The PDK used here is ASAP7 with modified .lib files: the timing, capacitance and power values were changed, while the .lef, .gds and wire RC files are unchanged. All results below are for the modified .lib, and differ from what the original PDK gives.

<file path="config.mk">
export PLATFORM = asap7
export DESIGN_NAME = mips_muldiv
export DESIGN_NICKNAME = d
export VERILOG_FILES = /design/src/rtl/mips_muldiv.sv
export SDC_FILE = /design/constraint.sdc
export NUM_CORES = 1
export LEC_CHECK = 0
export BC_NLDM_LIB_FILES = /design/modified/asap7sc7p5t_AO_RVT_FF_nldm_211120.lib /design/modified/asap7sc7p5t_INVBUF_RVT_FF_nldm_220122.lib /design/modified/asap7sc7p5t_OA_RVT_FF_nldm_211120.lib /design/modified/asap7sc7p5t_SIMPLE_RVT_FF_nldm_211120.lib /design/modified/asap7sc7p5t_SEQ_RVT_FF_nldm_220123.lib
export BUFFER_PORTS_ARGS = -buffer_cell BUFx2_ASAP7_75t_R
export CORE_ASPECT_RATIO = 1.5
export CORE_MARGIN = 0.5
export CORE_UTILIZATION = 25
export CORNER = BC
export CTS_CLUSTER_SIZE = 16
export DETAILED_ROUTE_END_ITERATION = 8
export PLACE_DENSITY = 0.43
export SLEW_MARGIN = 20
export SYNTH_ARGS = -nofsm -noshare
export SYNTH_HDL_FRONTEND = slang
export SYNTH_SLANG_ARGS = --single-unit
</file>
<file path="constraint.sdc">
# times in ps, capacitances in fF
create_clock -name clk1 -period 1360 [get_ports clk1]
set_clock_uncertainty 10 [all_clocks]
set_input_delay 272 -clock clk1 [delete_from_list [all_inputs] [get_ports clk1]]
set_output_delay 272 -clock clk1 [all_outputs]
set_load 1 [all_outputs]
</file>
<file path="src/rtl/mips_muldiv.sv">
// -----------------------------------------------------------------------------
// mips_muldiv
//
// Iterative multiply/divide unit for the MIPS32 pipeline. It executes
// MULT, MULTU, DIV and DIVU one bit per cycle, using shift-add for multiply
// and restoring division for divide. The double-width result is held in
// HI/LO until the next operation completes.
//
// An accepted operation is visible on done/hi/lo WIDTH+2 edges after the
// edge that accepted it. While the unit is busy, start is ignored and not
// queued. Changes on a/b while busy also have no effect.
//
// Ports
//   clk1         rising-edge clock
//   reset        asynchronous, active-high; clears all state and aborts work
//   start        operation request; sampled only while idle
//   op[1:0]      00 MULT, 01 MULTU, 10 DIV, 11 DIVU
//   a[W-1:0]     multiplicand / dividend, captured on acceptance
//   b[W-1:0]     multiplier / divisor, captured on acceptance
//   busy         high from the cycle after acceptance until done
//   done         one-cycle pulse; hi/lo/div_by_zero valid from that cycle
//   hi[W-1:0]    product upper half, or remainder
//   lo[W-1:0]    product lower half, or quotient
//   div_by_zero  set with done for a divide with b == 0; cleared on next start
// -----------------------------------------------------------------------------
module mips_muldiv #(
  parameter int WIDTH = 32
) (
  input  logic             clk1,
  input  logic             reset,
  input  logic             start,
  input  logic [1:0]       op,
  input  logic [WIDTH-1:0] a,
  input  logic [WIDTH-1:0] b,
  output logic             busy,
  output logic             done,
  output logic [WIDTH-1:0] hi,
  output logic [WIDTH-1:0] lo,
  output logic             div_by_zero
);

  localparam int CW = $clog2(WIDTH + 1);

  typedef enum logic [1:0] {
    IDLE = 2'd0,
    PREP = 2'd1,
    RUN  = 2'd2,
    FIX  = 2'd3
  } state_t;

  state_t state, state_nxt;

  // Operation captured at acceptance
  logic [1:0]       op_r;
  logic [WIDTH-1:0] a_r;
  logic [WIDTH-1:0] b_r;

  // Iteration state
  logic [WIDTH-1:0]   opnd;      // multiplicand or divisor magnitude
  logic [2*WIDTH-1:0] acc;       // multiply: {partial, multiplier}; divide: {rem, quo}
  logic [CW-1:0]      cnt;
  logic               res_neg;   // negate product / quotient in FIX
  logic               rem_neg;   // negate remainder in FIX
  logic               dbz;       // divide by zero detected in PREP

  logic is_div;
  logic is_signed;

  assign is_div    = op_r[1];
  assign is_signed = ~op_r[0];

  // ---------------------------------------------------------------------------
  // Operand conditioning (used in PREP)
  // ---------------------------------------------------------------------------
  logic [WIDTH-1:0] a_mag;
  logic [WIDTH-1:0] b_mag;

  // The most negative value maps to itself. As an unsigned number that is
  // exactly its magnitude, so MIN needs no special handling here.
  assign a_mag = (is_signed && a_r[WIDTH-1]) ? -a_r : a_r;
  assign b_mag = (is_signed && b_r[WIDTH-1]) ? -b_r : b_r;

  // ---------------------------------------------------------------------------
  // One iteration step (used in RUN)
  // ---------------------------------------------------------------------------
  logic [WIDTH:0]     mul_sum;
  logic [2*WIDTH-1:0] mul_next;
  logic [WIDTH:0]     div_shift;
  logic               div_ge;
  logic [WIDTH-1:0]   div_rem;
  logic [2*WIDTH-1:0] div_next;

  // Multiply: conditionally add the multiplicand into the upper half, with
  // the carry kept in bit WIDTH. Then shift the whole accumulator right by
  // one, so the carry lands in the accumulator MSB.
  assign mul_sum  = {1'b0, acc[2*WIDTH-1:WIDTH]} + (acc[0] ? {1'b0, opnd} : '0);
  assign mul_next = {mul_sum, acc[WIDTH-1:1]};

  // Divide: the shifted partial remainder needs WIDTH+1 bits. The remainder
  // before the shift is less than the divisor, so after a successful
  // subtract the result fits back into WIDTH bits.
  assign div_shift = acc[2*WIDTH-1:WIDTH-1];
  assign div_ge    = div_shift >= {1'b0, opnd};
  assign div_rem   = WIDTH'(div_shift - {1'b0, opnd});
  assign div_next  = div_ge ? {div_rem, acc[WIDTH-2:0], 1'b1}
                            : {div_shift[WIDTH-1:0], acc[WIDTH-2:0], 1'b0};

  // ---------------------------------------------------------------------------
  // Sign correction (used in FIX)
  // ---------------------------------------------------------------------------
  logic [2*WIDTH-1:0] prod_fix;
  logic [WIDTH-1:0]   quo_fix;
  logic [WIDTH-1:0]   rem_fix;

  assign prod_fix = res_neg ? -acc : acc;
  assign quo_fix  = res_neg ? -acc[WIDTH-1:0] : acc[WIDTH-1:0];
  assign rem_fix  = rem_neg ? -acc[2*WIDTH-1:WIDTH] : acc[2*WIDTH-1:WIDTH];

  // ---------------------------------------------------------------------------
  // FSM
  // ---------------------------------------------------------------------------
  // NOTE: sequential state uses non-blocking assignments, so every flop samples
  // pre-edge values and the ordering of statements cannot create races.
  always_ff @(posedge clk1 or posedge reset) begin
    if (reset) state <= IDLE;
    else       state <= state_nxt;
  end

  // NOTE: state_nxt gets a default before the case, so no path leaves it
  // unassigned and no latch is inferred.
  always_comb begin
    state_nxt = state;
    unique case (state)
      IDLE: if (start) state_nxt = PREP;
      PREP: state_nxt = RUN;
      RUN:  if (cnt == CW'(1)) state_nxt = FIX;
      FIX:  state_nxt = IDLE;
      default: state_nxt = IDLE;
    endcase
  end

  // ---------------------------------------------------------------------------
  // Datapath and registered outputs
  // ---------------------------------------------------------------------------
  always_ff @(posedge clk1 or posedge reset) begin
    if (reset) begin
      op_r        <= '0;
      a_r         <= '0;
      b_r         <= '0;
      opnd        <= '0;
      acc         <= '0;
      cnt         <= '0;
      res_neg     <= 1'b0;
      rem_neg     <= 1'b0;
      dbz         <= 1'b0;
      busy        <= 1'b0;
      done        <= 1'b0;
      hi          <= '0;
      lo          <= '0;
      div_by_zero <= 1'b0;
    end else begin
      done <= 1'b0;
      unique case (state)
        IDLE: begin
          if (start) begin
            op_r        <= op;
            a_r         <= a;
            b_r         <= b;
            busy        <= 1'b1;
            div_by_zero <= 1'b0;
          end
        end
        PREP: begin
          // Multiply keeps the multiplier in the low half and consumes it LSB
          // first. Divide shifts the dividend out of the low half into the
          // remainder. In both cases the upper half starts cleared.
          opnd    <= is_div ? b_mag : a_mag;
          acc     <= {{WIDTH{1'b0}}, (is_div ? a_mag : b_mag)};
          cnt     <= CW'(WIDTH);
          res_neg <= is_signed & (a_r[WIDTH-1] ^ b_r[WIDTH-1]);
          rem_neg <= is_signed & a_r[WIDTH-1];
          dbz     <= is_div & (b_r == '0);
        end
        RUN: begin
          acc <= is_div ? div_next : mul_next;
          cnt <= cnt - CW'(1);
        end
        FIX: begin
          if (!is_div) begin
            {hi, lo} <= prod_fix;
          end else if (dbz) begin
            // Fixed divide-by-zero result: dividend passed through as-is.
            hi <= a_r;
            lo <= '1;
          end else begin
            hi <= rem_fix;
            lo <= quo_fix;
          end
          div_by_zero <= dbz;
          done        <= 1'b1;
          busy        <= 1'b0;
        end
        default: ;
      endcase
    end
  end

endmodule

</file>
<file path="asap7_excerpts/config.mk">
# From asap7/config.mk (excerpt)
# The design's config.mk overrides what is set with ?=.
export DONT_USE_CELLS          = *x1p*_ASAP7* *xp*_ASAP7*
export DONT_USE_CELLS          += SDF* ICG*
export MIN_ROUTING_LAYER       ?= M2
export MIN_CLK_ROUTING_LAYER   ?= M4
export MAX_ROUTING_LAYER       ?= M7
</file>
<file path="asap7_excerpts/tech.lef">
# From asap7/lef/asap7_tech_1x_201209.lef (excerpt)
LAYER M1
  TYPE ROUTING ;
  DIRECTION VERTICAL ;
  PITCH 0.036 ;
  WIDTH 0.018 ;
END M1
LAYER M2
  TYPE ROUTING ;
  DIRECTION HORIZONTAL ;
  WIDTH 0.018 ;
  PITCH 0.045 0.036 ;
END M2
LAYER M3
  TYPE ROUTING ;
  DIRECTION VERTICAL ;
  PITCH 0.036 ;
  WIDTH 0.018 ;
END M3
LAYER M4
  TYPE ROUTING ;
  DIRECTION HORIZONTAL ;
  PITCH 0.048 ;
  WIDTH 0.024 ;
END M4
LAYER M5
  TYPE ROUTING ;
  DIRECTION VERTICAL ;
  PITCH 0.048 ;
  WIDTH 0.024 ;
END M5
LAYER M6
  TYPE ROUTING ;
  DIRECTION HORIZONTAL ;
  PITCH 0.064 ;
  WIDTH 0.032 ;
END M6
LAYER M7
  TYPE ROUTING ;
  DIRECTION VERTICAL ;
  PITCH 0.064 ;
  WIDTH 0.032 ;
  TYPE ROUTING ;
  DIRECTION VERTICAL ;
END M7
# From asap7/lef/asap7sc7p5t_28_R_1x_220121a.lef (excerpt)
SITE asap7sc7p5t
  CLASS CORE ;
  SIZE 0.054 BY 0.270 ;
END asap7sc7p5t
</file>
<file path="asap7_excerpts/setRC.tcl">
# From asap7/setRC.tcl (excerpt)
# kohm/um and fF/um, for estimates until the routed wires are extracted.
set_layer_rc -layer M2 -resistance 4.62311E-02 -capacitance 1.84542E-01
set_layer_rc -layer M3 -resistance 3.63251E-02 -capacitance 1.53955E-01
set_layer_rc -layer M4 -resistance 2.03083E-02 -capacitance 1.89434E-01
set_layer_rc -layer M5 -resistance 1.93005E-02 -capacitance 1.71593E-01
set_layer_rc -layer M6 -resistance 1.18619E-02 -capacitance 1.76146E-01
set_layer_rc -layer M7 -resistance 1.25311E-02 -capacitance 1.47030E-01
set_wire_rc -signal -resistance 3.23151E-02 -capacitance 1.73323E-01
set_wire_rc -clock -resistance 5.13971E-02 -capacitance 1.44549E-01
</file>
<file path="asap7_excerpts/modified/cells.lib">
/* modified .lib (not the original values) */
/* Excerpt of the modified library that the flow read. Cells: for some kinds of gate, the type with
   the most total area after synthesis of the first run. It also covers part of the worst setup path
   after layout of the first run. Some of that path's arcs have their delay table, with only the
   index points near the path's slews and loads. Where several tables fit an arc's edges, the
   slowest sets its delay; tables that set no delay on this path are left out. The other tables are
   samples, cut to their first index points. Units and nominal conditions, the same in each file,
   are given once. Everything else is left out. */
/* /design/modified/asap7sc7p5t_AO_RVT_FF_nldm_211120.lib (modified) */
library (asap7sc7p5t_AO_RVT_FF_nldm_211120) {
  delay_model : table_lookup;
  capacitive_load_unit (1,ff);
  leakage_power_unit : "1pW";
  time_unit : "1ps";
  voltage_unit : "1V";
  nom_voltage : 0.77;
  lu_table_template (delay_template_7x7_x1) {
    variable_1 : input_net_transition;
    variable_2 : total_output_net_capacitance;
  }
  power_lut_template (power_template_7x7_x1) {
    variable_1 : input_transition_time;
    variable_2 : total_output_net_capacitance;
  }
  cell (AO21x1_ASAP7_75t_R) {
    area : 0.08748;
    leakage_power () {
      value : 123.023;
    }
    pin (Y) {
      direction : output;
      function : "(A1 * A2) + (B)";
      timing () {
        related_pin : "B";
        timing_sense : positive_unate;
        timing_type : combinational;
        when : "(!A1 * A2)";
        cell_rise (delay_template_7x7_x1) {
          index_1 ("5, 10");
          index_2 ("0.72, 1.44");
          values ( \
            "7.65382, 9.2335", \
            "8.75553, 10.3144" \
          );
        }
      }
      internal_power () {
        related_pin : "B";
        when : "(!A1 * !A2)";
        rise_power (power_template_7x7_x1) {
          index_1 ("5, 10, 20");
          index_2 ("0.72, 1.44, 2.88");
          values ( \
            "0.112107, 0.117381, 0.121954", \
            "0.106724, 0.111064, 0.115798", \
            "0.103572, 0.107506, 0.112505" \
          );
        }
      }
    }
    pin (A1) {
      direction : input;
      capacitance : 0.75021;
    }
    pin (A2) {
      direction : input;
      capacitance : 0.767349;
    }
    pin (B) {
      direction : input;
      capacitance : 0.7677;
    }
  }
}
/* /design/modified/asap7sc7p5t_INVBUF_RVT_FF_nldm_220122.lib (modified) */
library (asap7sc7p5t_INVBUF_RVT_FF_nldm_211120) {
  lu_table_template (delay_template_7x7_x1) {
    variable_1 : input_net_transition;
    variable_2 : total_output_net_capacitance;
  }
  cell (BUFx2_ASAP7_75t_R) {
    area : 0.0729;
    leakage_power () {
      value : 114.812;
    }
    pin (Y) {
      direction : output;
      function : "A";
      timing () {
        related_pin : "A";
        timing_sense : positive_unate;
        timing_type : combinational;
        cell_fall (delay_template_7x7_x1) {
          index_1 ("5, 10, 20");
          index_2 ("1.44, 2.88, 5.76");
          values ( \
            "11.3858, 13.2647, 16.5078", \
            "12.778, 14.6583, 17.8766", \
            "15.4348, 17.3225, 20.5431" \
          );
        }
      }
    }
    pin (A) {
      direction : input;
      capacitance : 0.640517;
    }
  }
  cell (BUFx6f_ASAP7_75t_R) {
    area : 0.1458;
    pin (Y) {
      direction : output;
      function : "A";
      timing () {
        related_pin : "A";
        timing_sense : positive_unate;
        timing_type : combinational;
        cell_rise (delay_template_7x7_x1) {
          index_1 ("160, 320");
          index_2 ("46.08, 92.16");
          values ( \
            "42.5935, 60.2343", \
            "48.7172, 66.1267" \
          );
        }
      }
    }
    pin (A) {
      direction : input;
      capacitance : 1.47981;
    }
  }
  cell (INVx1_ASAP7_75t_R) {
    area : 0.04374;
    leakage_power () {
      value : 47.2935;
    }
    pin (Y) {
      direction : output;
      function : "!A";
      timing () {
        related_pin : "A";
        timing_sense : negative_unate;
        timing_type : combinational;
        cell_rise (delay_template_7x7_x1) {
          index_1 ("5, 10");
          index_2 ("0.72, 1.44, 2.88");
          values ( \
            "4.58177, 6.32393, 9.73535", \
            "5.88563, 7.80744, 11.2035" \
          );
        }
      }
    }
    pin (A) {
      direction : input;
      capacitance : 0.909342;
    }
  }
}
/* /design/modified/asap7sc7p5t_OA_RVT_FF_nldm_211120.lib (modified) */
library (asap7sc7p5t_OA_RVT_FF_nldm_211120) {
  lu_table_template (delay_template_7x7_x1) {
    variable_1 : input_net_transition;
    variable_2 : total_output_net_capacitance;
  }
  cell (OA21x2_ASAP7_75t_R) {
    area : 0.10206;
    leakage_power () {
      value : 146.807;
    }
    pin (Y) {
      direction : output;
      function : "(A1 * B) + (A2 * B)";
      timing () {
        related_pin : "A1";
        timing_sense : positive_unate;
        timing_type : combinational;
        cell_rise (delay_template_7x7_x1) {
          index_1 ("5, 10");
          index_2 ("1.44, 2.88, 5.76");
          values ( \
            "11.5195, 13.3833, 16.5759", \
            "12.5959, 14.4601, 17.6502" \
          );
        }
      }
    }
    pin (A1) {
      direction : input;
      capacitance : 0.537971;
    }
    pin (A2) {
      direction : input;
      capacitance : 0.564186;
    }
    pin (B) {
      direction : input;
      capacitance : 0.553599;
    }
  }
}
/* /design/modified/asap7sc7p5t_SIMPLE_RVT_FF_nldm_211120.lib (modified) */
library (asap7sc7p5t_SIMPLE_RVT_FF_nldm_250407) {
  lu_table_template (delay_template_7x7) {
    variable_1 : input_net_transition;
    variable_2 : total_output_net_capacitance;
  }
  power_lut_template (power_template_7x7) {
    variable_1 : input_transition_time;
    variable_2 : total_output_net_capacitance;
  }
  cell (AND2x2_ASAP7_75t_R) {
    area : 0.08748;
    cell_leakage_power : 78.595;
    leakage_power () {
      value : 78.595;
    }
    pin (Y) {
      direction : output;
      function : "(A * B)";
    }
    pin (A) {
      direction : input;
      capacitance : 0.72953;
    }
    pin (B) {
      direction : input;
      capacitance : 0.744344;
    }
  }
  cell (AND3x1_ASAP7_75t_R) {
    area : 0.08748;
    pin (Y) {
      direction : output;
      function : "(A * B * C)";
      timing () {
        related_pin : "B";
        timing_sense : positive_unate;
        timing_type : combinational;
        cell_rise (delay_template_7x7) {
          index_1 ("160, 320");
          index_2 ("0.72, 1.44, 2.88");
          values ( \
            "23.5116, 25.6672, 29.2136", \
            "29.0708, 31.5455, 35.3615" \
          );
        }
      }
    }
    pin (A) {
      direction : input;
      capacitance : 0.842785;
    }
    pin (B) {
      direction : input;
      capacitance : 0.790057;
    }
    pin (C) {
      direction : input;
      capacitance : 0.832588;
    }
  }
  cell (MAJx2_ASAP7_75t_R) {
    area : 0.13122;
    cell_leakage_power : 132.383;
    leakage_power () {
      value : 132.383;
    }
    pin (Y) {
      direction : output;
      function : "(A * B) + (A * C) + (B * C)";
      timing () {
        related_pin : "A";
        timing_sense : positive_unate;
        timing_type : combinational;
        cell_rise (delay_template_7x7) {
          index_1 ("5, 10, 20");
          index_2 ("1.44, 2.88");
          values ( \
            "13.2292, 15.2759", \
            "14.3789, 16.4225", \
            "16.6534, 18.6908" \
          );
        }
      }
    }
    pin (A) {
      direction : input;
      capacitance : 0.673291;
    }
    pin (B) {
      direction : input;
      capacitance : 1.27571;
    }
    pin (C) {
      direction : input;
      capacitance : 1.0986;
    }
  }
  cell (NAND2x1_ASAP7_75t_R) {
    area : 0.08748;
    cell_leakage_power : 113.185;
    leakage_power () {
      value : 113.185;
    }
    pin (Y) {
      direction : output;
      function : "(!A) + (!B)";
    }
    pin (A) {
      direction : input;
      capacitance : 1.2732;
    }
    pin (B) {
      direction : input;
      capacitance : 1.27505;
    }
  }
  cell (NAND2x2_ASAP7_75t_R) {
    area : 0.1458;
    pin (Y) {
      direction : output;
      function : "(!A) + (!B)";
      timing () {
        related_pin : "A";
        timing_sense : negative_unate;
        timing_type : combinational;
        cell_rise (delay_template_7x7) {
          index_1 ("10, 20");
          index_2 ("46.08, 92.16");
          values ( \
            "65.4229, 123.356", \
            "68.7616, 126.699" \
          );
        }
      }
    }
    pin (A) {
      direction : input;
      capacitance : 2.47693;
    }
    pin (B) {
      direction : input;
      capacitance : 2.62168;
    }
  }
  cell (NOR2x1_ASAP7_75t_R) {
    area : 0.08748;
    cell_leakage_power : 45.8729;
    leakage_power () {
      value : 45.8729;
    }
    pin (Y) {
      direction : output;
      function : "(!A * !B)";
      timing () {
        related_pin : "A";
        timing_sense : negative_unate;
        timing_type : combinational;
        cell_rise (delay_template_7x7) {
          index_1 ("5, 10, 20");
          index_2 ("0.72, 1.44, 2.88");
          values ( \
            "6.45256, 8.24906, 11.7628", \
            "7.61158, 9.46542, 12.9967", \
            "9.10477, 11.3151, 15.2389" \
          );
        }
      }
    }
    pin (A) {
      direction : input;
      capacitance : 1.31822;
    }
    pin (B) {
      direction : input;
      capacitance : 1.33607;
    }
  }
  cell (OR2x2_ASAP7_75t_R) {
    area : 0.08748;
    cell_leakage_power : 140.975;
    leakage_power () {
      value : 140.975;
    }
    pin (Y) {
      direction : output;
      function : "(A) + (B)";
      timing () {
        related_pin : "A";
        timing_sense : positive_unate;
        timing_type : combinational;
        cell_rise (delay_template_7x7) {
          index_1 ("5, 10, 20");
          index_2 ("1.44, 2.88, 5.76");
          values ( \
            "13.7124, 15.9734, 19.9595", \
            "15.2106, 17.4659, 21.4593", \
            "18.0345, 20.2896, 24.2724" \
          );
        }
      }
    }
    pin (A) {
      direction : input;
      capacitance : 0.775061;
    }
    pin (B) {
      direction : input;
      capacitance : 0.772257;
    }
  }
  cell (TIEHIx1_ASAP7_75t_R) {
    area : 0.04374;
    cell_leakage_power : 1.15025;
    leakage_power () {
      value : 1.15025;
    }
    pin (H) {
      direction : output;
      function : "1";
    }
  }
  cell (XNOR2x2_ASAP7_75t_R) {
    area : 0.16038;
    cell_leakage_power : 182.151;
    leakage_power () {
      value : 182.151;
    }
    pin (Y) {
      direction : output;
      function : "(A * B) + (!A * !B)";
      timing () {
        related_pin : "A";
        timing_sense : non_unate;
        timing_type : combinational;
        cell_rise (delay_template_7x7) {
          index_1 ("5, 10, 20");
          index_2 ("1.44, 2.88, 5.76");
          values ( \
            "22.1868, 24.6129, 28.9686", \
            "23.423, 25.8549, 30.2063", \
            "25.5868, 28.0156, 32.3782" \
          );
        }
      }
      internal_power () {
        related_pin : "B";
        rise_power (power_template_7x7) {
          index_1 ("5, 10");
          index_2 ("1.44, 2.88, 5.76");
          values ( \
            "1.60157, 1.62685, 1.6483", \
            "1.58628, 1.61004, 1.6328" \
          );
        }
      }
    }
    pin (A) {
      direction : input;
      capacitance : 1.04977;
    }
    pin (B) {
      direction : input;
      capacitance : 0.98391;
    }
  }
}
/* /design/modified/asap7sc7p5t_SEQ_RVT_FF_nldm_220123.lib (modified) */
library (asap7sc7p5t_SEQ_RVT_FF_nldm_220123) {
  lu_table_template (delay_template_7x7) {
    variable_1 : input_net_transition;
    variable_2 : total_output_net_capacitance;
  }
  power_lut_template (passive_power_template_7x1) {
    variable_1 : input_transition_time;
  }
  cell (DFFASRHQNx1_ASAP7_75t_R) {
    area : 0.37908;
    leakage_power () {
      value : 343.208;
    }
    pin (QN) {
      direction : output;
      function : "IQN";
      timing () {
        related_pin : "CLK";
        timing_sense : non_unate;
        timing_type : rising_edge;
        cell_rise (delay_template_7x7) {
          index_1 ("5, 10");
          index_2 ("0.72, 1.44");
          values ( \
            "25.4913, 27.9283", \
            "26.5367, 28.9807" \
          );
        }
      }
    }
    pin (CLK) {
      direction : input;
      capacitance : 0.477994;
      internal_power () {
        when : "(!D * !RESETN * !SETN * !QN)";
        rise_power (passive_power_template_7x1) {
          index_1 ("5, 10");
          values ( \
            "0.331155, 0.326363" \
          );
        }
      }
    }
    pin (D) {
      direction : input;
      capacitance : 0.592258;
    }
    pin (RESETN) {
      direction : input;
      capacitance : 0.762764;
    }
    pin (SETN) {
      direction : input;
      capacitance : 1.10624;
    }
    ff (IQN,IQNN) {
      clear : "!SETN";
      clocked_on : "CLK";
      next_state : "!D";
      preset : "!RESETN";
    }
  }
}
</file>
# results with the modified .lib
# --- Yosys cells after proc, flatten, opt, wreduce, memory -nomap -nowiden ---
# Index checks and enable logic that the tools add are counted.
word_totals:
  reg_bits: 240
op_classes:
  n_addsub: 8
  magnitude_cmp: 1
  n_eq_ne: 6
  muxes: 24
  bitwise_logic: 5
  reduce_logical: 9
op_table:
  columns: ["operator", "count"]
  rows:
  - ["32-bit two-way mux", 11]
  - ["64-bit two-way mux", 3]
  - ["32-bit negator", 4]
  - ["64-bit case mux with 2 select lines", 1]
  - ["64-bit negator", 1]
  - ["32-bit by 32-bit adder with 33-bit output", 1]
  - ["33-bit by 32-bit >= comparator with 1-bit output", 1]
  - ["32-bit logical NOT", 1]
  - ["32-bit subtractor", 1]
  - ["6-bit case mux with 2 select lines", 1]
  - ["2-bit case mux with 4 select lines", 1]
  - ["6-bit by 1-bit == test with 1-bit output, second input constant", 1]
  - ["2-bit AND reduction", 3]
  - ["6-bit by 1-bit subtractor with 6-bit output, second input constant", 1]
  - ["2-bit == test, second input constant", 2]
  - ["2-bit two-way mux", 2]
  - ["2-bit != test, second input constant", 2]
  - ["1-bit case mux with 2 select lines", 2]
  - ["2-bit nonzero test", 2]
  - ["1-bit bitwise AND", 3]
  - ["1-bit two-way mux", 3]
  - ["2-bit by 1-bit == test with 1-bit output, second input constant", 1]
  - ["1-bit logical AND", 2]
  - ["2-bit logical NOT", 1]
  - ["2 further kinds", 2]

# --- Depth between registers and ports, before layout ---
# Gate-level depths: netlist of the first run.
depth:
  depth_word: 5
  mapped_depth: 18

# --- Worst setup path after synthesis of the first run ---
# OpenSTA, ideal clock, no wires.
synth_path:
  path_type: "input port to flip-flop"
  startpoint: "input port start"
  endpoint: "register a_r[0]"
  setup_ps: 10.0
  arrival_ps: 353.9
  required_time_ps: 1340.0
  slack_ps: 986.1
  cell_stages: 4
  n_path_buf: 2
  path_cell_list: "NAND2x1 > BUFx2 > BUFx2 > OA21x2"
synth_via:
  elab_chain_cells: 1
synth_rtl:
  columns: ["element", "line_no", "rtl"]
  rows:
  - ["start: declaration", "31", "input logic start,"]
  - ["2-bit AND reduction (no source line)", null, null]
  - ["end signal: assignment", "148", "a_r <= '0;"]
  - ["end signal: assignment", "167", "a_r <= a;"]
  - ["end: declaration", "55", "logic [WIDTH-1:0] a_r;"]
# Every way passes these cells.
# A chain may end at the register's enable or synchronous reset.

# --- Worst setup path after layout of the first run ---
layout_path:
  startpoint: "input port start"
  endpoint: "register div_by_zero"
layout_via:
  elab_chain_cells: 2
layout_rtl:
  columns: ["element", "line_no", "rtl"]
  rows:
  - ["2-bit != test (no source line)", null, null]
  - ["2-bit AND reduction (no source line)", null, null]
  - ["end signal: assignment", "199", "div_by_zero <= dbz;"]
  - ["end: declaration", "39", "output logic div_by_zero"]
# Every way passes these cells.

# --- Cells and area after synthesis of the first run, for the excerpt's cell types ---
synth_cells_by_type:
  columns: ["cell_type", "count", "total_area_um2"]
  rows:
  - ["DFFASRHQNx1", 240, 90.979]
  - ["XNOR2x2", 207, 33.199]
  - ["AO21x1", 278, 24.319]
  - ["OA21x2", 161, 16.432]
  - ["NAND2x1", 175, 15.309]
  - ["AND2x2", 163, 14.259]
  - ["BUFx2", 161, 11.737]
  - ["AND3x1", 114, 9.973]
  - ["NOR2x1", 99, 8.661]
  - ["INVx1", 187, 8.179]
  - ["OR2x2", 66, 5.774]
  - ["MAJx2", 26, 3.412]
  - ["BUFx6f", 11, 1.604]
  - ["NAND2x2", 1, 0.146]
  - ["TIEHIx1", 1, 0.044]
  - ["types not in the excerpt (40)", 670, 86.824]
  - ["total", 2560, 330.849]

# --- Slew, load and delay along the final worst setup path of the first run ---
# With extracted wires. A load is pins plus wire; the timer also models wire resistance, so a delay can differ from the table's value at that load.
layout_path_start:
  path_type: "input port to flip-flop"
  port_arrival_ps: 272.0
layout_arcs:
  columns: ["cell_type", "pins", "edges", "wire_delay_in_ps", "input_transition_ps", "load_fF", "arc_delay_ps", "out_arrival_ps"]
  rows:
  - ["BUFx2", "A to Y", "fall to fall", 0.0, 0.1, 3.75, 12.5, 284.5]
  - ["NAND2x2", "A to Y", "fall to rise", 0.8, 11.7, 47.17, 59.7, 345.1]
  - ["BUFx6f", "A to Y", "rise to rise", 18.0, 161.2, 84.75, 33.0, 396.0]
  - ["AND3x1", "B to Y", "rise to rise", 64.6, 208.6, 0.80, 25.4, 486.1]
  - ["AO21x1", "B to Y", "rise to rise", 0.0, 9.4, 0.70, 8.6, 494.7]
layout_path_end:
  arrival_ps: 494.7
  required_time_ps: 1391.2
  slack_ps: 896.5

# results with the modified .lib
==> results of run 1 <==
==> sequential cells by signal, indices dropped and copies added, names as in the netlist <==
signal and flops:
lo 32, op_r 2, res_neg 1, div_by_zero 1, cnt 6, done 1, dbz 1, opnd 32
b_r 32, state 2, a_r 32, hi 32, acc 64, busy 1, rem_neg 1
==> final timing paths <==
check / depth (start not counted) / start / slack (ps) / to
min in group asynchronous: 2 / reset / 232 / b_r[20]
worst max register to register: 4 / state[0] / 935 / lo[11]
worst max-delay path: 5 / start / 897 / div_by_zero
max in group asynchronous: 3 / reset / 946 / a_r[2]
worst min register to register: 1 / lo[29] / 17 / lo[29]
worst min-delay path: 1 / lo[29] / 17 / lo[29]
==> where the power goes <==
group,internal (W),switching (W)
clock network,0.000145,0.000103
logic,0.00127,0.00109
registers,0.000461,0.000345
total,0.00188,0.00154
==> metrics by stage <==
stage / area [µm²] / worst slack (ps) / power (W) / std cells
finish: 355.9 / 896.5 / 0.003416 / 3169
floorplan: 341.3 / 680.8 / 0.002842 / 2799
global placement: 347.6 / 878.8 / 0.003162 / 3149
detailed placement: 347.6 / 873.5 / 0.003162 / 3149
global route: 355.9 / 898.1 / 0.003516 / 3169
CTS: 355.6 / 933.3 / 0.003415 / 3168
==> synth_stat cells, types with 11 or more instances <==
cell                     count
XNOR2x2_ASAP7_75t_R        207
OR3x1_ASAP7_75t_R           61
BUFx2_ASAP7_75t_R          161
BUFx3_ASAP7_75t_R           29
OR2x2_ASAP7_75t_R           66
OA211x2_ASAP7_75t_R         68
AND4x1_ASAP7_75t_R          35
NAND2x1_ASAP7_75t_R        175
MAJx2_ASAP7_75t_R           26
BUFx6f_ASAP7_75t_R          11
AO32x1_ASAP7_75t_R          39
AOI22x1_ASAP7_75t_R         40
DFFASRHQNx1_ASAP7_75t_R    240
OR4x1_ASAP7_75t_R           22
OA21x2_ASAP7_75t_R         161
AND2x2_ASAP7_75t_R         163
AO22x1_ASAP7_75t_R          24
NOR2x1_ASAP7_75t_R          99
XNOR2x1_ASAP7_75t_R         20
AO221x1_ASAP7_75t_R         39
AND3x1_ASAP7_75t_R         114
AOI211x1_ASAP7_75t_R        14
INVx1_ASAP7_75t_R          187
XOR2x2_ASAP7_75t_R          50
OAI21x1_ASAP7_75t_R         40
AO21x1_ASAP7_75t_R         278
AND5x1_ASAP7_75t_R          20
OA222x2_ASAP7_75t_R         12
AOI21x1_ASAP7_75t_R         57
OR5x1_ASAP7_75t_R           11
==> cells by family after synthesis <==
family | count (synthesis)
compound gates | 817
fa+ha+maj | 28
simple gates | 792
other cells | 1
buf+inv | 401
xor+xnor | 281
flops | 240
==> final cells by class <==
type / instances / area [µm²]
fill: 6303 / 956.8
multi-input combinational: 1918 / 214.4
sequential: 240 / 90.98
tap: 411 / 11.98
timing repair buffer: 150 / 11.62
tie: 240 / 10.50
inverter: 191 / 8.471
clock buffer: 19 / 7.961
==> layer usage <==
metal | up-vias | global-route usage, %
M2 | 15384 | 19.31
M3 | 993 | 23.01
M1 | 9063 | -
M7 | - | 0
M5 | 0 | 1.572
M4 | 159 | 0.6868
M6 | 0 | 0
==> reports/results.md, run 1 <==
## Outcome
• complete, no violations — run status

## Critical path
• input pin to flop — kind of critical path
• 82 — peak fanout along the critical path
• BUFx2 -> NAND2x2 -> BUFx6f -> AND3x1 -> AO21x1 — Critical Path, Cell by Cell
• input pin — kind of start point of the critical path
• 1391 ps — Worst EP required
• 495 ps — Arr. time, crit path
• 2 — combined buffer and inverter count along the critical path
• 60 ps — largest stage delay on the critical path
• simple AND/OR/NAND/NOR gates — Crit path max-delay family
• NAND2x2_ASAP7_75t_R — standard cell with the maximum stage delay on the critical path
• flop — Worst setup EP type

## Cells and area
• AO21x1_ASAP7_75t_R — commonest non-fill, non-tap cell in the layout
• 27.11% — final core utilization
• 2830 — number of nets in the layout
• 0 — total inserted antenna cells
• 35.64% — fraction of final layout cells with drive strength greater than 1
• 278 x AO21x1_ASAP7_75t_R, 240 x DFFASRHQNx1_ASAP7_75t_R, 240 x TIEHIx1_ASAP7_75t_R — leading cell types in the layout, fill and taps excluded
• 7.575% — layout overhead on the synthesized area

## Clock tree
• 58 ps — insertion delay to the later sink of the worst-skew pair
• 1 — number of H-tree levels
• done — CTS tree
• 10 ps — clock input transition at the sequential cells of the worst setup and hold paths
• 0 — Resize count post-CTS
• 3 — CTS max path bufs
• BUFx16f_ASAP7_75t_R — cell at the root of the clock tree
• 240 — number of clock sinks
• 18 — clock buffers created by TritonCTS
• 0 — quantity of hold-fixing buffers added after cts
• 0 — total setup buffers inserted after CTS

## Yosys
• 0.1292 µm² — Mapped Avg Cell Area
• 330.8 µm² — mapped cell area
• 100.0% — post-synthesis async set-or-reset flop share
• 2560 — Cells after Synth
• 240 — count of state elements after synthesis
• 27.50% — share of the yosys chip area belonging to registers
• 1 — count of yosys warnings during synthesis
• DFFASRHQNx1_ASAP7_75t_R — most instantiated flip-flop cell in the synthesis netlist
• DFFASRHQNx1_ASAP7_75t_R 27%, XNOR2x2_ASAP7_75t_R 10%, AO21x1_ASAP7_75t_R 7.4% — Area contributors post-synth
• 22.13% — simple-gate share of the synthesized area
• 1.155% — Adder-Cell Fraction of Synth Area
• 27.50% — Yosys top cell area share
• 13.73% — synthesized-area fraction occupied by xor and xnor cells
• 27.78% — share of the synthesized area in compound gates (AO/OA/AOI/OAI)
• 55 — number of distinct library cell variants in the gate-level netlist after synthesis
• DFFASRHQNx1_ASAP7_75t_R — largest area contributor in the synthesized netlist
• compound AO/OA/AOI/OAI gates — combinational family with the most area after synthesis

## Timing
• 0 — max-slew violations
• 463.5 ps — min Tclk post-route
• 235.8 ps — Slew @ Worst Pin
• 0 — count of final setup violators
• 26.31% — Max-Slew Margin vs Limit
• 2.158 GHz — achievable frequency
• 17.50 ps — worst hold slack after final layout
• 0 — number of hold-slack violations in the final timing report
• no — unrepaired setup endpoints after global routing
• 0 ps — accumulated negative setup slack
• 34.08% — final period utilization

## Detailed routing
• 11240 µm — total detailed-routing wirelength
• M5 — highest signal layer in the routed design
• 406 µm — wire length on M4
• 0 — drt drc
• 8.078 — vias per cell
• 3.548 µm — average wire length per cell after detail routing
• 25599 — via count
• 6509 µm — routed wl M3
• 4 — iteration count of the initial detailed-routing pass
• 4066 µm — length of routed wiring on M2
• 0 — number of nets with antenna violations after detailed routing
• 491 — violation count after the first detailed-routing iteration

## Global routing
• 9.379% — overall routing resource usage
• 21964 — vias in the first global route
• 101 — maximum number of pins on one net before global-route repair
• 0 — global route overflow
• 15480 µm — wire length of the first global-routing pass

## Placed design
• 135 — I/O Buffers
• 8422 µm — Detail Placement HPWL
• 0.5774 — RD Place Congestion

## Floorplanning
• 0.001399 mm² — die area
• 136 — number of top-level design ports
• 0.001313 mm² — Floorplan Core Area
• 25.20% — starting density of the core
• 164 — count of standard-cell rows
• 45.55 µm — Die Y-Extent
• 30.70 µm — horizontal die dimension

## Pwr
• 9599 mW/mm² — power per cell area
• 274.7 nW — Static Leakage
• 2228 µV — maximum VDD drop

## Hold path
• flop to flop — Min-Delay Path Class

## Run
• 0 — reported max-cap violation count

Power figures use the tool's default switching activity.
==> run 2: changes to the inputs <==
- ABC_AREA: unset -> 1
- clock period: 1360 -> 445 ps (I/O delays scaled with it)
# results with the modified .lib
==> run 2 against run 1 <==
Net effect:
- die area increased by 2.8%
- worst setup slack worse by 770 ps
- sequential share of layout area fell by 1.2 points
- final area grew 5.0%
- clock power increased to 3.1 times the previous value
- clock-buffer cell count did not move
- sequential power grew to 2.7 times the previous value
- non-clock buffer count is 39 higher
- synthesized cell count rose by 12%
- global-route usage grew 0.49 points
- largest cell class unchanged
- highest routed layer unchanged
==> reports/results.md, run 2 <==
## Global routing
• 19.52% — M2 usage, +0.20 points
• 99 — maximum number of pins on one net before global-route repair, -2.0%
• 16730 µm — wire length of the first global-routing pass, +8.1%
• 9.873% — overall routing resource usage, +0.49 points
• 0.8732% — M4 global-route usage, +0.19 points
• M3 — busiest metal layer after global routing
• 0 — global route overflow, unchanged
• 24.20% — M3 capacity usage during global routing, +1.2 points
• 23994 — vias in the first global route, +9.2%

## Timing
• 178.7 ps — Slew @ Worst Pin, -57.08 ps
• 72.11% — final period utilization
• no — unrepaired setup endpoints after global routing
• 320.9 ps — min Tclk post-route
• 3.116 GHz — achievable frequency
• 0 — number of hold-slack violations in the final timing report, unchanged
• 0 — max-slew violations, unchanged
• 44.15% — Max-Slew Margin vs Limit, +18 points
• 0 ps — accumulated negative setup slack, unchanged
• 0 — count of final setup violators, unchanged

## Hold path
• 1 — number of cells on the worst hold path, unchanged
• hi[11] — source of the worst hold timing path
• flop to flop — Min-Delay Path Class
• hi[11] — Hold Path Sink

## Yosys
• 0.1187 µm² — Mapped Avg Cell Area, -8.2%
• 420 x AO21x1_ASAP7_75t_R, 335 x INVx1_ASAP7_75t_R, 264 x OAI21x1_ASAP7_75t_R — most frequent cells after synthesis
• DFFASRHQNx1_ASAP7_75t_R — most instantiated flip-flop cell in the synthesis netlist
• 43 — number of distinct library cell variants in the gate-level netlist after synthesis, -22%
• 1 — count of yosys warnings during synthesis, unchanged
• 26.74% — Yosys top cell area share, -0.76 points
• DFFASRHQNx1_ASAP7_75t_R — largest area contributor in the synthesized netlist
• 100.0% — post-synthesis async set-or-reset flop share, unchanged
• 240 — count of state elements after synthesis, unchanged
• 26.74% — share of the yosys chip area belonging to registers, -0.76 points
• AO21x1_ASAP7_75t_R — dominant cell by count in the synthesized netlist
• 340.3 µm² — mapped cell area, +2.9%
• 2867 — Cells after Synth, +12%
• DFFASRHQNx1_ASAP7_75t_R 27%, AO21x1_ASAP7_75t_R 11%, OAI21x1_ASAP7_75t_R 9.0% — Area contributors post-synth

## Cells and area
• 221.3 µm² — multi-input combinational cell area, +3.2%
• acc — register with the most flip-flops
• AO21x1_ASAP7_75t_R — commonest non-fill, non-tap cell in the layout
• 90.98 µm² — area occupied by registers, unchanged
• 6649 — Fillers, +5.5%
• 64 — number of flip-flops under the largest register name, unchanged
• 27.55% — final core utilization, +0.44 points
• 24.64% — fraction of final layout cells with drive strength greater than 1, -11 points
• 420 x AO21x1_ASAP7_75t_R, 331 x INVx1_ASAP7_75t_R, 264 x OAI21x1_ASAP7_75t_R — leading cell types in the layout, fill and taps excluded
• 3226 — number of nets in the layout, +14%
• 0 — total inserted antenna cells, unchanged
• 9.807% — layout overhead on the synthesized area

## Floorplanning
• 31.12 µm — horizontal die dimension, +1.4%
• 0.001437 mm² — die area, +2.8%
• 136 — number of top-level design ports, unchanged
• 167 — count of standard-cell rows, +1.8%
• 46.19 µm — Die Y-Extent, +1.4%
• 0.001356 mm² — Floorplan Core Area, +3.3%
• 25.09% — starting density of the core, -0.11 points

## Clock tree
• 240 — number of clock sinks, unchanged
• 0 — quantity of hold-fixing buffers added after cts, unchanged
• 3 — CTS max path bufs, unchanged
• 18 — clock buffers created by TritonCTS, unchanged
• 57 ps — insertion delay to the later sink of the worst-skew pair, -2 ps
• done — CTS tree
• 0 — Resize count post-CTS, unchanged
• 1 — number of H-tree levels, unchanged
• BUFx16f_ASAP7_75t_R — cell at the root of the clock tree
• 0 — total setup buffers inserted after CTS, unchanged
• 10 ps — clock input transition at the sequential cells of the worst setup and hold paths, about the same

## Placed design
• 0.6037 — RD Place Congestion, +4.6%
• 9748 µm — Detail Placement HPWL, +16%
• 135 — I/O Buffers, unchanged

## Detailed routing
• 12050 µm — total detailed-routing wirelength, +7.2%
• 0 — number of nets with antenna violations after detailed routing, unchanged
• 3.373 µm — average wire length per cell after detail routing, -4.9%
• 27160 — via count, +6.1%
• 331 — violation count after the first detailed-routing iteration, -33%
• 7.604 — vias per cell, -5.9%
• 0 — drt drc, unchanged
• 4 — iteration count of the initial detailed-routing pass, unchanged

## Critical path
• flop — kind of start point of the critical path
• 124 ps — setup slack of the most critical reg-to-reg path, -811 ps
• acc[58] — worst r2r src
• 26 — peak fanout along the critical path, -68%
• 10 — number of cell instances on the worst register-to-register path, +6
• 480 ps — Worst EP required, -911 ps
• flop to flop — kind of critical path
• flop — Worst setup EP type
• acc[56] — endpoint of the lowest-slack register-to-register path
• 356 ps — Arr. time, crit path, -139 ps

## Pwr
• 5319 µV — maximum VDD drop, +140%
• 270.9 nW — Static Leakage, -1.4%
• 27960 mW/mm² — power per cell area, +190%

## Outcome
• complete, no violations — run status

## Run
• 0 — reported max-cap violation count, unchanged

run 2: logic make-up after synthesis:
family / Yosys count / share of synthesized area [%]
other cells: 1 / 0.01285
xor+xnor: 144 / 6.834
fa+ha+maj: 24 / 0.9683
compound gates: 1067 / 33.45
flops: 240 / 26.74
simple gates: 892 / 23.75
buf+inv: 499 / 8.248
run 2: critical path, stage by stage (launching register included):
cell	delay [ps]
DFFASRHQNx1_ASAP7_75t_R	52
XNOR2x2_ASAP7_75t_R	38
NAND2x1_ASAP7_75t_R	21
NOR2x1_ASAP7_75t_R	28
AND3x1_ASAP7_75t_R	16
AOI21x1_ASAP7_75t_R	19
OAI21x1_ASAP7_75t_R	33
BUFx3_ASAP7_75t_R	34
NAND2x1_ASAP7_75t_R	23
AOI22x1_ASAP7_75t_R	8
OAI21x1_ASAP7_75t_R	7
run 2: stage by stage:
| stage | hold slack [ps] | setup slack [ps] | area (µm²) | std cells | total power, W |
|---|---|---|---|---|---|
| final | 16.77 | 124.1 | 373.7 | 3572 | 0.01045 |
| after detailed placement | 16.59 | 131.8 | 365.1 | 3551 | 0.009665 |
| after floorplan | 15.19 | 150.0 | 350.8 | 3106 | 0.008502 |
| after CTS | 16.77 | 122.9 | 373.0 | 3570 | 0.01044 |
| after global placement | 16.71 | 134.1 | 364.9 | 3550 | 0.009656 |
| after global routing | 17.91 | 115.0 | 373.7 | 3572 | 0.01078 |
run 2: metal layers:
| layer | vias to the layer above | routed length [µm] |
|---|---|---|
| M7 | - | 0 |
| M4 | 189 | 479 |
| M5 | 0 | 418 |
| M1 | 9917 | - |
| M2 | 15946 | 4189 |
| M3 | 1108 | 6963 |
| M6 | 0 | 0 |
run 2: cell type report:
| cell class | instances | share of cell area (%) |
|---|---|---|
| inverters | 339 | 4.011 |
| repair buffers | 189 | 4.210 |
| flip-flops and latches | 240 | 24.35 |
| clock buffers | 19 | 2.130 |
| tie cells | 240 | 2.809 |
| multi-input cells | 2127 | 59.23 |
| well taps | 418 | 3.262 |
run 2: worst max-delay path by stage:
stage / end / start
floorplan: a_r[0] / reset
global placement: acc[56] / acc[58]
detailed placement: acc[56] / acc[58]
CTS: acc[34] / acc[58]
global route: acc[34] / acc[58]
finish: acc[56] / acc[58]
run 2: where the power goes:
part	internal, W	switching (W)
Combinational	0.00327	0.00427
Clock	0.000443	0.000318
Sequential	0.00137	0.000773
Total	0.00509	0.00536
==> run 3: changes to the inputs <==
- PLACE_DENSITY: 0.43 -> 0.44
- clock period: 445 -> 280 ps (I/O delays scaled with it)
# results with the modified .lib
==> run 3 against run 2 <==
Net effect:
- total power increased by 61%
- final area increased by 3.3%
- critical path type unchanged
- clock-buffer cell count unchanged
- sequential power increased by 50%
- worst hold slack got worse by 7.6 ps
- worst setup slack got worse by 110 ps
- via count increased by 1.9%
- flip-flop and latch count unchanged
==> reports/results.md, run 3 (synthesis gave the netlist of run 2 again) <==
## Outcome
• complete, no violations — run status

## Pwr
• 9819 µV — maximum VDD drop, +85%
• 43700 mW/mm² — power per cell area, +56%
• 0.01686 W — overall power after layout, +61%
• 283.5 nW — Static Leakage, +4.6%

## Critical path
• XNOR2x1 -> NAND2x1 -> NOR2x2 -> AND2x2 -> AND2x4 -> AOI21x1 -> OAI21x1 -> BUFx6f -> AO21x1 -> OA21x2 -> OAI22x1 — Critical Path, Cell by Cell
• 1 — combined buffer and inverter count along the critical path, unchanged
• DFFASRHQNx1_ASAP7_75t_R — standard cell with the maximum stage delay on the critical path
• 294 ps — Arr. time, crit path, -62 ps
• 311 ps — Worst EP required, -169 ps
• flop to flop — kind of critical path
• flop — Worst setup EP type
• 40 — peak fanout along the critical path, +54%
• simple AND/OR/NAND/NOR gates — Crit path max-delay family
• flop — kind of start point of the critical path
• 42 ps — largest stage delay on the critical path, -10 ps

## Placed design
• 0.6225 — RD Place Congestion, +3.1%
• 135 — I/O Buffers, unchanged
• 10110 µm — Detail Placement HPWL, +3.8%
• 372.7 µm² — area of placed instances, +2.1%

## Detailed routing
• 7139 µm — routed wl M3, +2.5%
• 27680 — via count, +1.9%
• 4 — iteration count of the initial detailed-routing pass, unchanged
• 3.295 µm — average wire length per cell after detail routing, -2.3%
• 4208 µm — length of routed wiring on M2, +0.45%
• 434 µm — wire length on M4, -9.4%
• 0 — number of nets with antenna violations after detailed routing, unchanged
• 7.437 — vias per cell, -2.2%
• M7 — highest signal layer in the routed design
• 0 — drt drc, unchanged
• 433 — violation count after the first detailed-routing iteration, +31%
• 12270 µm — total detailed-routing wirelength, +1.8%

## Cells and area
• 28.45% — final core utilization, +0.90 points
• 420 x AO21x1_ASAP7_75t_R, 331 x INVx1_ASAP7_75t_R, 264 x OAI21x1_ASAP7_75t_R — leading cell types in the layout, fill and taps excluded
• 64 — number of flip-flops under the largest register name, unchanged
• acc — register with the most flip-flops
• 0 — total inserted antenna cells, unchanged
• 6809 — Fillers, +2.4%
• 3376 — number of nets in the layout, +4.6%
• 385.9 µm² — final instance area, +3.3%
• 28.06% — fraction of final layout cells with drive strength greater than 1, +3.4 points
• 221.3 µm² — multi-input combinational cell area, unchanged
• 90.98 µm² — area occupied by registers, unchanged
• AO21x1_ASAP7_75t_R — commonest non-fill, non-tap cell in the layout
• 13.39% — layout overhead on the synthesized area

## Floorplanning
• 0.001356 mm² — Floorplan Core Area, unchanged
• 0.001437 mm² — die area, unchanged
• 25.09% — starting density of the core, unchanged
• 31.12 µm — horizontal die dimension, unchanged
• 167 — count of standard-cell rows, unchanged
• 46.19 µm — Die Y-Extent, unchanged
• 136 — number of top-level design ports, unchanged

## Timing
• 227.8 ps — Slew @ Worst Pin, +49.07 ps
• 0 — max-slew violations, unchanged
• 0 ps — accumulated negative setup slack, unchanged
• 28.81% — Max-Slew Margin vs Limit, -15 points
• no — unrepaired setup endpoints after global routing
• 93.96% — final period utilization, +22 points
• 0 — count of final setup violators, unchanged
• 263.1 ps — min Tclk post-route, -57.80 ps
• 0 — number of hold-slack violations in the final timing report, unchanged
• 3.801 GHz — achievable frequency, +22%

## Hold path
• input pin to flop — Min-Delay Path Class

## Clock tree
• BUFx16f_ASAP7_75t_R — cell at the root of the clock tree
• 240 — number of clock sinks, unchanged
• 58 ps — insertion delay to the later sink of the worst-skew pair, about the same
• 3 — CTS max path bufs, unchanged
• 1 — number of H-tree levels, unchanged
• done — CTS tree
• 18 — clock buffers created by TritonCTS, unchanged
• 12 ps — clock input transition at the sequential cells of the worst setup and hold paths, +2 ps

## Global routing
• 24704 — vias in the first global route, +3.0%
• 10.04% — overall routing resource usage, +0.17 points
• 0 — global route overflow, unchanged
• 16970 µm — wire length of the first global-routing pass, +1.4%
• 56 — maximum number of pins on one net before global-route repair, -43%

## Run
• 0 — reported max-cap violation count, unchanged

-- run 3: cell count changes in the layout (fill, tap and decap cells not counted), sizes merged --
cell and change:
BUF +150
-- run 3: layout make-up --
class | count | area share (%)
Multi-Input combinational cell | 2127 | 57.35
Sequential cell | 240 | 23.58
Timing Repair Buffer | 339 | 7.240
Inverter | 339 | 3.884
Tap cell | 418 | 3.159
Tie cell | 240 | 2.721
Clock buffer | 19 | 2.063
-- run 3: worst paths after layout --
path,startpoint,endpoint,slack (ps),cells past startpoint
max in group asynchronous,reset,b_r[23],138,5
max,opnd[22],acc[37],17,11
max reg2reg,opnd[22],acc[37],17,11
min,a[20],a_r[20],9,3
min reg2reg,hi[11],hi[11],17,1
min in group asynchronous,reset,b_r[3],13,3
-- run 3: per-stage QoR --
stage	hold WS [ps]	std cells	worst slack (ps)
2_1_floorplan	15.19	3106	17.98
3_3_place_gp	16.75	3635	26.38
3_5_place_dp	16.87	3635	25.79
4_1_cts	0.7395	3720	22.61
5_1_grt	5.723	3722	11.79
6_report	9.198	3722	16.92
-- run 3: where the power goes --
group          total [W]  leakage, nW  switching, W  internal [W]
clock            0.00121         10.9      0.000503      0.000704
combinational     0.0124          222       0.00706       0.00538
sequential       0.00322         50.1       0.00104       0.00217
total             0.0169          283       0.00861       0.00826
-- run 3: worst min-delay path, stage by stage --
cell                delay (ps)
BUFx2_ASAP7_75t_R            9
BUFx2_ASAP7_75t_R           10
AO21x1_ASAP7_75t_R          10
-- run 3: layer usage --
layer,up-vias,GRT usage [%]
M7,-,0.1372
M6,10,0
M5,10,2.628
M4,209,0.7151
M3,1100,24.76
M2,16135,19.56
M1,10216,-
-- run 3: timing repair --
item / 4_1_cts / 5_1_grt
resized for setup: 0 / 0
setup buffers: 0 / 0
hold endpoints to repair: 66 / 3
hold buffers: 66 / 1
